### config.mk
export PLATFORM = ihp-sg13g2
export DESIGN_NAME = mul_hilo_ctrl
export DESIGN_NICKNAME = d
export VERILOG_FILES = /design/src/rtl/mul_pkg.sv /design/src/rtl/hilo_regs.sv /design/src/rtl/mul_hilo_ctrl.sv
export SDC_FILE = /design/constraint.sdc
export NUM_CORES = 1
export LEC_CHECK = 0
export ABC_AREA = 1
export BUFFER_PORTS_ARGS = -buffer_cell sg13g2_buf_2
export CAP_MARGIN = 20
export CORE_MARGIN = 22
export CORE_UTILIZATION = 55
export CTS_BUF_LIST = sg13g2_buf_16
export CTS_CLUSTER_DIAMETER = 30
export DETAILED_ROUTE_END_ITERATION = 16
export PLACE_DENSITY = 0.88
export SLEW_MARGIN = 10
export SYNTH_ARGS = -nofsm -noshare
export SYNTH_HDL_FRONTEND = slang
export SYNTH_SLANG_ARGS = --single-unit
### constraint.sdc
create_clock -name clk -period 1.62 [get_ports clk]
set_input_delay 0.162 -clock clk [delete_from_list [all_inputs] [get_ports clk]]
set_output_delay 0.162 -clock clk [all_outputs]
set_load 0.03 [all_outputs]
### src/rtl/mul_pkg.sv
// Shared constants and state encoding for the multiply sequencer around the radix-4 Booth multiplier.
package mul_pkg;

    localparam int WIDTH   = 32;
    localparam int ITERS   = WIDTH / 2;
    localparam int CNT_W   = $clog2(ITERS);
    // Accepting edge to done cycle: CLR + ITERS steps + CAPTURE + DONE.
    localparam int MUL_LAT = ITERS + 3;

    typedef enum logic [2:0] {
        IDLE,
        CLR,
        STEP,
        CAPTURE,
        DONE
    } state_t;

endpackage

### src/rtl/hilo_regs.sv
// Architectural HI/LO register pair; product capture beats direct mthi/mtlo writes.
module hilo_regs
    import mul_pkg::*;
(
    input  logic             clk,
    input  logic             clear,
    input  logic             cap_en,
    input  logic [WIDTH-1:0] cap_hi,
    input  logic [WIDTH-1:0] cap_lo,
    input  logic             hi_wr,
    input  logic             lo_wr,
    input  logic [WIDTH-1:0] wdata,
    output logic [WIDTH-1:0] hi,
    output logic [WIDTH-1:0] lo
);

    always_ff @(posedge clk) begin
        if (clear) begin
            hi <= '0;
            lo <= '0;
        end else if (cap_en) begin
            hi <= cap_hi;
            lo <= cap_lo;
        end else begin
            if (hi_wr) hi <= wdata;
            if (lo_wr) lo <= wdata;
        end
    end

endmodule

### src/rtl/mul_hilo_ctrl.sv
// Multiply sequencer: latches operands, strobes the Booth multiplier through ITERS steps, writes HI/LO.
module mul_hilo_ctrl
    import mul_pkg::*;
(
    input  logic             clk,
    input  logic             clear,
    input  logic             start,
    input  logic [WIDTH-1:0] op_a,
    input  logic [WIDTH-1:0] op_b,
    output logic             ready,
    output logic             busy,
    output logic             done,
    output logic [WIDTH-1:0] mul_a,
    output logic [WIDTH-1:0] mul_b,
    output logic             mul_clr,
    output logic             mul_step,
    input  logic [WIDTH-1:0] prod_hi,
    input  logic [WIDTH-1:0] prod_lo,
    input  logic             hi_wr,
    input  logic             lo_wr,
    input  logic [WIDTH-1:0] wdata,
    output logic [WIDTH-1:0] hi_out,
    output logic [WIDTH-1:0] lo_out
);

    state_t           state;
    state_t           state_nxt;
    logic [CNT_W-1:0] cnt;
    logic             capture;

    always_ff @(posedge clk) begin
        if (clear) state <= IDLE;
        else       state <= state_nxt;
    end

    always_ff @(posedge clk) begin
        if (clear)              cnt <= '0;
        else if (state == CLR)  cnt <= '0;
        else if (state == STEP) cnt <= cnt + 1'b1;
    end

    // Operands stay on the multiplier inputs until the next accepted start.
    always_ff @(posedge clk) begin
        if (clear) begin
            mul_a <= '0;
            mul_b <= '0;
        end else if (state == IDLE && start) begin
            mul_a <= op_a;
            mul_b <= op_b;
        end
    end

    always_comb begin
        state_nxt = state;
        ready     = 1'b0;
        busy      = 1'b0;
        done      = 1'b0;
        mul_clr   = 1'b0;
        mul_step  = 1'b0;
        capture   = 1'b0;
        case (state)
            IDLE: begin
                ready = 1'b1;
                if (start) state_nxt = CLR;
            end
            CLR: begin
                busy      = 1'b1;
                mul_clr   = 1'b1;
                state_nxt = STEP;
            end
            STEP: begin
                busy     = 1'b1;
                mul_step = 1'b1;
                if (cnt == CNT_W'(ITERS - 1)) state_nxt = CAPTURE;
            end
            CAPTURE: begin
                busy      = 1'b1;
                capture   = 1'b1;
                state_nxt = DONE;
            end
            DONE: begin
                done      = 1'b1;
                state_nxt = IDLE;
            end
            default: state_nxt = IDLE;
        endcase
    end

    hilo_regs u_hilo (
        .clk    (clk),
        .clear  (clear),
        .cap_en (capture),
        .cap_hi (prod_hi),
        .cap_lo (prod_lo),
        .hi_wr  (hi_wr),
        .lo_wr  (lo_wr),
        .wdata  (wdata),
        .hi     (hi_out),
        .lo     (lo_out)
    );

endmodule

## Yosys cells after proc, flatten, opt, wreduce, memory -nomap -nowiden

Index checks and enable logic that the tools add are counted.

- Flip-flop bits (word level): 135
- Bits of input ports: 165
- Output and inout bits: 133
- Word-level logic and storage cells: 34

- $add $sub $neg: 1
- Eq/ne operators: 7
- Muxes and demuxes: 13
- Reductions and logical operators: 7

Operators by type and width:

| cell | count |
|---|---|
| $mux 32 | 4 |
| $pmux 3 s4 | 1 |
| $eq 3x2->1 const B | 2 |
| $mux 1 | 6 |
| $mux 3 | 2 |
| $add 4x1->4 const B | 1 |
| $eq 4x4->1 const B | 1 |
| $reduce_bool 2->1 | 2 |
| $eq 3x1->1 const B | 1 |
| $eq 3x3->1 const B | 1 |
| $logic_not 3->1 | 1 |
| $reduce_or 3->1 | 1 |
| $ne 2x1->1 const B | 1 |
| $ne 2x2->1 const B | 1 |
| $reduce_and 2->1 | 1 |
| $reduce_or 2->1 | 1 |
| $logic_and 1x1->1 | 1 |

## Depth between registers and ports, before layout

Gate-level depths: netlist of the first run.

- Depth in word-level cells: 3
- Gate-level depth with buffers: 9
- Gate-level depth less buffers: 7

## Hierarchy

A second synthesis of the first run with hierarchy kept.

- Cell total of the unflattened synthesis: 957
- Area, all modules: 13479.2 um2

By module, submodules not included:

| module | instances | cells each | area each (um2) | seq. area each (um2) |
|---|---|---|---|---|
| hilo_regs | 1 | 494 | 6918.3 | 3135.3 |
| mul_hilo_ctrl | 1 | 463 | 6560.9 | 3478.2 |

## Worst setup path before layout of the first run

OpenSTA, ideal clock, no wires.

- Path kind: reg-to-reg
- Start: register state[2]
- End: register state[0]
- Setup time: 120 ps
- Data arrival time: 790 ps
- Data required time: 1500 ps
- Setup slack: 710 ps
- Stages on the path, launching flop included: 4
- Path buffers: 0
- Clock period less this slack: 910 ps
- Cells stage by stage: dfrbpq_1 > nor3_1 > nor2b_1 > nor3_1

- Cells in the longest elaborated chain, start to end: 3
- Elaborated cells on any way between the ends: 8
- Those cells by class: 5 x eq/ne; 1 x mux; 2 x reduce/logical

Ends and longest elaborated chain:

| item | line | RTL |
|---|---|---|
| start: declaration | mul_hilo_ctrl.sv:26 | `state_t state;` |
| start signal: assignment | mul_hilo_ctrl.sv:33 | `else state <= state_nxt;` |
| $eq 3x2->1 or $logic_not 3->1 (tied branches) | mul_hilo_ctrl.sv:61 | `case (state)` |
| $ne 2x1->1 (no source line) or $ne 2x2->1 (tied branches) | n/a |  |
| $reduce_and 2->1 (no source line) | n/a |  |

Several ways; a longest one is shown, not always the timed one.
A chain may end at the register's enable or synchronous reset.

## Final worst setup path of the first run

- Start: register state[1]
- End: register u_hilo.lo[16]

- Cells in the longest elaborated chain, start to end: 3
- Elaborated cells on any way between the ends: 4
- Those cells by class: 1 x eq/ne; 2 x mux; 1 x reduce/logical

Ends and longest elaborated chain:

| item | line | RTL |
|---|---|---|
| $eq 3x2->1 * | mul_hilo_ctrl.sv:61 |  |
| $mux 1 * | mul_hilo_ctrl.sv:61 |  |
| $mux 32 or $reduce_bool 2->1 (tied branches) | n/a |  |
| end signal: assignment | hilo_regs.sv:23 | `lo <= cap_lo;` |
| end signal: assignment | hilo_regs.sv:26 | `if (lo_wr) lo <= wdata;` |
| end: declaration | hilo_regs.sv:14 | `output logic [WIDTH-1:0] lo` |

Mark *: on every way between the ends. The rest lies on a longest branch, timed or not.

==> results of run 1 <==
[power by group]
group	switching, W	internal, W
Sequential	0.000141	0.00497
Combinational	0.00106	0.000585
Clock	0.00151	0.00439
Total	0.00271	0.00994
[worst paths after layout]
| kind | startpoint | end | slack (ps) | cells after the start |
|---|---|---|---|---|
| setup / recovery | state[1] | u_hilo.lo[16] | 210 | 8 |
| hold / removal | clear | state[1] | 40 | 2 |
| setup reg to reg | state[1] | u_hilo.lo[16] | 210 | 8 |
| hold reg to reg | mul_a[2] | mul_a[2] | 280 | 2 |
[layout make-up]
cell class | count | area (µm²) | share of cell area [%]
clock buffer | 49 | 2220 | 11.9
clock inverter | 7 | 38.1 | 0.205
inverter | 77 | 439 | 2.36
multi-input combinational | 542 | 4830 | 25.9
sequential | 135 | 6610 | 35.5
tie | 135 | 980 | 5.26
timing repair buffer | 403 | 3500 | 18.8
[flip-flops by register name, summed over array words and instances (netlist names)]
name       flops
state          3
cnt            4
mul_b         32
u_hilo.hi     32
mul_a         32
u_hilo.lo     32
[per-layer routing]
layer	wire (µm)	track usage, %	vias to the layer above	part of all wire [%]
Metal4	2040	0.251	2	5.4
Metal2	19600	32.9	3402	51
Metal3	16400	19.4	349	43
Metal5	41	0	-	0.11
Metal1	-	-	3664	-
[cell usage after synthesis, drive strengths merged]
master  count  area share (%)
nor2        8            0.50
nand2     136             8.2
buf        64             8.7
o21ai      64             4.5
a21oi      68             4.7
nand3     131             9.1
nor2b     130             9.7
inv        77             3.4
dfrbpq    135              51
nor3        5            0.35
tiehi       1           0.056
[stage by stage]
stage	util [%]	instances	worst slack (ps)
floorplan	-	953	710
global placement	70.4	1292	335
detailed placement	70.4	1292	269
CTS	80.2	1348	208
global route	80.2	1348	101
finish	80.2	1348	206
[worst reg2reg max path, delay by kind of cell, from the launching register on]
kind	cells	stage delay, ps
and+or+nand+nor	5	620
buffers and inverters	3	450
DFF	1	230
[logic make-up (layout without fill, tap and decap cells)]
| kind of cell | Yosys count | count (layout) | synth area share (%) |
|---|---|---|---|
| simple gates | 410 | 410 | 27.9 |
| buf+inv | 141 | 536 | 12.1 |
| flops | 135 | 135 | 50.8 |
| compound gates | 132 | 132 | 9.20 |
| other cells | 1 | 135 | 0.0558 |
[layout by cell type, fill, tap and decap left out]
cell / synthesis / routed
buf_2: 9 / 308
dfrbpq_1: 135 / 135
tiehi: 1 / 135
nand3_1: 131 / 131
nand2_1: 115 / 115
nor2b_1: 106 / 106
buf_1: 15 / 94
inv_1: 74 / 81
a21oi_1: 68 / 68
o21ai_1: 64 / 64
buf_16: 4 / 49
nor2b_2: 24 / 24
nand2_2: 21 / 21
nor2_1: 6 / 6
nor3_1: 5 / 5
nor2_2: 2 / 2
inv_4: 1 / 1
inv_2: 1 / 1
inv_8: 1 / 1
buf_8: 26 / 1
==> flow_metrics.tcl, run 1 <==
set metrics [dict create \
    ant_nets 0 \
    critPathTopFamily "simple AND/OR/NAND/NOR gates" \
    slew_headroom_pct 86.1 \
    critPathSlowestCell "nand3_1" \
    drtIter0Drc 601 \
    numCtsBuffers 49 \
    num_rows 40 \
    cts.clk_slew.worst_paths_ps 20 \
    required_ps 1790 \
    cts_sinks 135 \
    diodes 0 \
    post_synth_inst_count 819 \
    die_w_um 198 \
    hold_violations 0 \
    gp_congestion 0.622 \
    drive_gt1_share_pct 30.3 \
    period_share_pct 87.3 \
    drv_fanout 1 \
    viasPerCell 5.50 \
    vias 7417 \
    yosys_register_bits 135 \
    htreeDepth 5 \
    grt_max_degree 17 \
    finalSetupViolations 0 \
    grt_setup_unrepaired "no" \
    antenna_found_initial 0 \
    avgRoutedWirePerCell_um 28.3 \
    final_cell_area_um2 18600 \
    area_delta_synth_final_pct 43.0 \
    grt_pass1_vias 7316 \
    crit_chain "nand3_1, buf_2, buf_2, buf_1, nand3_1, nand2_1, nor2b_1, nor2b_1" \
    nFillCells 910 \
    drt_first_pass_iters 5 \
    die_h_um 198 \
    power_density_nw_per_um2 680 \
    worstSetupPathType "register to register" \
    drt-total-wl_mm 38.1 \
    gr-total-overflow 0 \
    yosysUniqueCellTypes 21 \
    crit_arrival_ps 1580 \
    p_leak_nw 457 \
    start_util_pct 56.0 \
    ios 298 \
    core_area_um2 23200 \
    grt_use_total_pct 12.8 \
    cts_tree "built" \
    netlist_area_um2 13000 \
    finalNetCount 1508 \
    ctsResizeCount 0 \
    finalSetupTns_ps 0 \
    drc 0 \
    slew_viol_final 0 \
    dp_hpwl_mm 27.3 \
    clockBufferDepth 3 \
    critPathBufInv 3 \
    worst_clock_skew_ps 6.36 \
    worstMarginPinSlew_ps 350 \
    outcome "finished, violations left" \
    hold_path_class "input port to register" \
    max_freq_mhz 707 \
    placed_area_um2 16400 \
    final.min_clock_period_ps 1410 \
    end_kind "register" \
    die_area_um2 39100 \
    cp_max_fo 8 \
    violations "max-fanout violations" \
    grt_pass1_wl_mm 55.6 \
    maxCapViolCount 0 \
    tap_cells 0 \
    cts_root_buf "buf_16" \
    ys_seq_area_share_pct 50.8 \
    cpPeakStageDelay_ps 330 \
    yosys_warnings 1 \
    total_power_w 0.0127 \
    peakVddDrop_mv 12.4 \
    cts_setup_buffers 0 \
    worstSetupStartpointType "register" \
    clock_latency_ps 280 \
    io_buffers 297 \
    syn_area_per_cell_um2 15.9 \
    holdBufCountCts 0 \
    timing.hold.ws_ps 44.8 \
]
Note: power is estimated with default switching activity, not from simulation.
==> run 2: changes to the inputs <==
--- a/config.mk
+++ b/config.mk
@@ -13,8 +13,9 @@
 export CTS_BUF_LIST = sg13g2_buf_16
 export CTS_CLUSTER_DIAMETER = 30
 export DETAILED_ROUTE_END_ITERATION = 16
-export PLACE_DENSITY = 0.88
+export PLACE_DENSITY = 0.87
 export SLEW_MARGIN = 10
 export SYNTH_ARGS = -nofsm -noshare
 export SYNTH_HDL_FRONTEND = slang
+export SYNTH_HIERARCHICAL = 1
 export SYNTH_SLANG_ARGS = --single-unit
==> flow_metrics.tcl, run 2 <==
set metrics [dict create \
    outcome "finished, violations left" \
    violations "max-fanout violations" \
    required_ps 1790 \
    power_density_nw_per_um2 661 \
    vias 7597 \
    start_util_pct 55.8 \
    hold_path_class "input port to register" \
    dp_hpwl_mm 28.8 \
    critPathCapture "u_hilo/hi[10]" \
    comb_power_share_pct 13.7 \
    intPower_w 0.00998 \
    final.min_clock_period_ps 1460 \
    rr_worst_depth 9 \
    yosys_warnings 4 \
    cts_sinks 135 \
    htreeDepth 5 \
    drc 0 \
    antenna_found_initial 0 \
    end_kind "register" \
    cp_max_fo 8 \
    netlist_top_cells_area "dfrbpq_1, nand2_1, nor2_1" \
    gr-total-overflow 0 \
    ant_nets 0 \
    die_h_um 201 \
    holdBufCountCts 0 \
    drtIter0Drc 549 \
    period_share_pct 90.3 \
    timing.final.ws_setup_ps 157 \
    yosys-top-cells-count "nand2_1, nor2_1, dfrbpq_1" \
    die_w_um 201 \
    synth_top_area_share_pct 49.1 \
    worstSetupPathType "register to register" \
    numCtsBuffers 49 \
    rrSetupSlack_ps 160 \
    drt-total-wl_mm 37.4 \
    yosys_register_bits 135 \
    startpoint "state[0]" \
    p_seq_share_pct 40.1 \
    tap_cells 0 \
    area_delta_synth_final_pct 43.0 \
    io_buffers 297 \
    final_util_pct 79.8 \
    ys_seq_area_share_pct 49.1 \
    r2r_start "state[0]" \
    num_rows 41 \
    cts_tree "built" \
    layout_commonest_cell "buf_2" \
    cts_root_buf "buf_16" \
    synth_top_flop_cell "dfrbpq_1" \
    die_area_um2 40200 \
    final_cell_mix "buf_2, nand2_1, nor2_1" \
    slew_viol_final 0 \
    post_synth_inst_count 957 \
    drv_fanout 1 \
    drt_first_pass_iters 5 \
    grt_use_total_pct 12.4 \
    syn_area_per_cell_um2 14.1 \
    crit_arrival_ps 1630 \
    avgRoutedWirePerCell_um 25.3 \
    grt_pass1_wl_mm 55.0 \
    synth_top_area_cell "dfrbpq_1" \
    maxCapViolCount 0 \
    swShare_pct 21.7 \
    core_area_um2 24200 \
    r2r_end "u_hilo/hi[10]" \
    diodes 0 \
    synth_most_common_cell "nand2_1" \
    yosysUniqueCellTypes 21 \
    wl_metal2_mm 20.2 \
    viasPerCell 5.14 \
    gp_congestion 0.607 \
    ctsResizeCount 0 \
    hold_violations 0 \
    drive_gt1_share_pct 28.1 \
    grt_setup_unrepaired "no" \
    dr_wl_metal4_mm 1.70 \
    worstMarginPinSlew_ps 278 \
    grt_max_degree 17 \
    ios 298 \
    pwr-share-clk_pct 46.2 \
    p_leak_nw 467 \
    finalNetCount 1638 \
    peakVddDrop_mv 7.34 \
    cts.clk_slew.worst_paths_ps 20 \
    netlist_area_um2 13500 \
    cts_setup_buffers 0 \
    power_switching_w 0.00277 \
    max_freq_mhz 684 \
    clock_latency_ps 290 \
    worst_clock_skew_ps 4.61 \
    finalSetupTns_ps 0 \
    grt_pass1_vias 7677 \
    slew_headroom_pct 88.9 \
    finalSetupViolations 0 \
    route.metal3.wl_mm 15.6 \
    worstSetupStartpointType "register" \
    clockBufferDepth 3 \
    total_power_w 0.0127 \
    dp_slack_ps 184 \
]
## run 2: how the worst min path moves through the flow
stage               startpoint             to  slack (ps)  cells past startpoint
finish                   clear  u_hilo/lo[14]          50                      2
global route             clear  u_hilo/lo[14]          30                      2
CTS                      clear  u_hilo/lo[14]          40                      2
detailed placement   mul_b[21]      mul_b[21]         300                      2
global placement        cnt[3]         cnt[3]         290                      2
floorplan                clear       state[1]         210                      1
## run 2: logic make-up (layout without fill, tap and decap cells)
family | count (synthesis) | count (layout) | synth area share [%]
AOI/OAI and AO/OA | 4 | 4 | 0.269
buffers and inverters | 140 | 528 | 9.37
DFF | 135 | 135 | 49.1
other | 2 | 135 | 0.108
and+or+nand+nor | 676 | 676 | 41.2
## run 2: power by group through the flow
stage | sequential [W] | combinational (W) | clock, W
4_1_cts | 0.00511 | 0.00174 | 0.00591
5_1_grt | 0.00514 | 0.00191 | 0.00608
3_5_place_dp | 0.00513 | 0.00170 | 0
6_report | 0.00511 | 0.00175 | 0.00589
3_3_place_gp | 0.00512 | 0.00167 | 0
2_1_floorplan | 0.00542 | 0.000879 | 0
## run 2: area by class of cell
| cell class | count | area (µm²) |
|---|---|---|
| inverter | 77 | 425 |
| sequential | 135 | 6610 |
| fill | 988 | 4900 |
| multi-input combinational | 680 | 5590 |
| clock buffer | 49 | 2220 |
| clock inverter | 7 | 38.1 |
| timing repair buffer | 395 | 3410 |
| tie | 135 | 980 |
## run 2: through the flow
stage | hold slack, ps | instance area (µm²) | cells
after global routing | 33.7 | 19300 | 1478
final | 52.0 | 19300 | 1478
after floorplan | 215 | 14400 | 1090
after detailed placement | 297 | 17000 | 1422
after global placement | 295 | 17000 | 1422
after CTS | 37.1 | 19300 | 1478
## run 2: critical path: stages, from the launching register on
cell and delay, ps:
dfrbpq_1 220, inv_1 90, nor3_1 220, buf_2 190, nor2_2 120, buf_1 190
nand2_1 90, nand2_1 80, nor2b_1 110, nor2b_2 40
## run 2: per-layer routing
metal	part of all wire (%)	global-route usage [%]	vias up
Metal1	-	-	3939
Metal2	54	32.6	3412
Metal3	42	18.2	246
Metal4	4.5	0.383	0
Metal5	0	0	-
==> run 3: changes to the inputs <==
--- a/config.mk
+++ b/config.mk
@@ -9,11 +9,11 @@
 export BUFFER_PORTS_ARGS = -buffer_cell sg13g2_buf_2
 export CAP_MARGIN = 20
 export CORE_MARGIN = 22
-export CORE_UTILIZATION = 55
+export CORE_UTILIZATION = 47
 export CTS_BUF_LIST = sg13g2_buf_16
 export CTS_CLUSTER_DIAMETER = 30
 export DETAILED_ROUTE_END_ITERATION = 16
-export PLACE_DENSITY = 0.87
+export PLACE_DENSITY = 0.79
 export SLEW_MARGIN = 10
 export SYNTH_ARGS = -nofsm -noshare
 export SYNTH_HDL_FRONTEND = slang
==> constraint.sdc (replaced) <==
create_clock -name clk -period 1.2 [get_ports clk]
set_input_delay 0.12 -clock clk [delete_from_list [all_inputs] [get_ports clk]]
set_output_delay 0.12 -clock clk [all_outputs]
set_load 0.03 [all_outputs]
==> flow_metrics.tcl, run 3 (synthesis results as in run 2) <==
set metrics [dict create \
    fin_cells 1504 \
    vias 7615 \
    placedCellCount 1441 \
    final_util_pct 70.1 \
    finalSetupViolations 0 \
    rrSetupSlack_ps 80 \
    p_leak_nw 678 \
    viasPerCell 5.06 \
    hold_violations 0 \
    required_ps 1080 \
    numCtsBuffers 49 \
    cpPeakStageDelay_ps 200 \
    final.min_clock_period_ps 1120 \
    drtIter0Drc 384 \
    min_to "mul_a[26]" \
    slew_headroom_pct 91.8 \
    worstMarginPinSlew_ps 207 \
    finalNetCount 1664 \
    core_area_um2 28100 \
    clockBufferDepth 3 \
    antenna_found_initial 0 \
    min-delay-start "op_a[26]" \
    cts_tree "built" \
    ant_nets 0 \
    drv_fanout 1 \
    period_share_pct 93.6 \
    start_util_pct 48.0 \
    cp_max_fo 8 \
    cts_sinks 135 \
    die_w_um 213 \
    gp_congestion 0.616 \
    avgRoutedWirePerCell_um 24.4 \
    grt_max_degree 17 \
    die_h_um 213 \
    die_area_um2 45500 \
    cts_root_buf "buf_16" \
    violations "max-fanout violations" \
    area_delta_synth_final_pct 46.0 \
    worst_clock_skew_ps 5.71 \
    clock_latency_ps 290 \
    maxCapViolCount 0 \
    rr_worst_depth 10 \
    peakVddDrop_mv 8.38 \
    tap_cells 0 \
    grt_use_total_pct 10.6 \
    crit_chain "nor3_2, buf_2, buf_4, buf_4" \
    htreeDepth 5 \
    dp_hpwl_mm 30.1 \
    r2r_start "state[1]" \
    critPathSlowestCell "dfrbpq_2" \
    drt-total-wl_mm 36.6 \
    drt_first_pass_iters 5 \
    end_kind "output port" \
    grt_pass1_wl_mm 53.6 \
    final_cell_mix "buf_2, nand2_1, nor2_1" \
    r2r_end "u_hilo/lo[9]" \
    layout_commonest_cell "buf_2" \
    drc 0 \
    worstSetupPathType "register to output port" \
    outcome "finished, violations left" \
    crit_top_cell "buf_4" \
    worstSetupStartpointType "register" \
    diodes 0 \
    slew_viol_final 0 \
    grt_setup_unrepaired "no" \
    nFillCells 1368 \
    holdPathStages 5 \
    power_density_nw_per_um2 875 \
    crit_arrival_ps 1000 \
    ios 298 \
    max_freq_mhz 891 \
    cts.clk_slew.worst_paths_ps 20 \
    gr-total-overflow 0 \
    io_buffers 297 \
    num_rows 44 \
    grt_pass1_vias 7785 \
    hold_path_class "input port to register" \
    drive_gt1_share_pct 30.1 \
]
[run 3: cell count changes in the layout (fill, tap and decap cells not counted), moves of 6 or more]
cell and delta:
buf_8 +6, buf_4 +6, buf_2 +20, buf_1 -8
[run 3: worst max-delay path: cells and delay by family (launching register included)]
kind	cells	cell delay (ps)
flops	1	200
buf+inv	3	380
simple gates	1	140
[run 3: final cells by class]
type	count	area (µm²)	share of cell area (%)
inverter	77	426	2.17
clock buffer	49	2220	11.3
sequential	135	6620	33.6
tie	135	980	4.98
clock inverter	7	38.1	0.194
timing repair buffer	421	3800	19.3
multi-input combinational	680	5600	28.5
[run 3: worst max path at each step]
stage / cells after the start / slack [ps] / endpoint / startpoint
floorplan: 9 / 120 / u_hilo/hi[12] / state[0]
global placement: 9 / 60 / u_hilo/lo[11] / state[1]
detailed placement: 9 / 10 / u_hilo/lo[29] / state[1]
CTS: 3 / -20 / mul_step / state[2]
global route: 8 / 3 / mul_a[21] / state[0]
finish: 4 / 80 / ready / state[0]
[run 3: power by group]
group	switching (W)	total, W	internal, W
Combinational	0.00152	0.00245	0.000928
Sequential	0.000185	0.00690	0.00672
Clock	0.00196	0.00788	0.00592
Total	0.00367	0.0172	0.0136
[run 3: per-layer routing]
layer	track usage, %	routed length, µm
Metal4	0.0983	1170
Metal5	0	0
Metal3	17.4	17000
Metal2	25.7	18500
[run 3: through the flow]
step	total power [W]	hold WS (ps)	TNS [ps]	cell area, µm²	worst slack [ps]
finish	0.0172	90.7	0	19700	77.1
floorplan	0.00850	173	0	14400	118
detailed placement	0.00932	298	0	17300	13.9
global route	0.0178	60.9	0	19700	2.65
global placement	0.00927	294	0	17300	62.5
CTS	0.0173	60.0	-16.6	19600	-16.6
[run 3: repair_timing]
item / CTS / global route
endpoints found under the setup margin: 4 / 71
setup buffers: 2 / 3
endpoints found under the hold margin: 1 / 0
hold buffers: 2 / 0
gates resized for setup: 2 / 13
pin swaps: 1 / 2
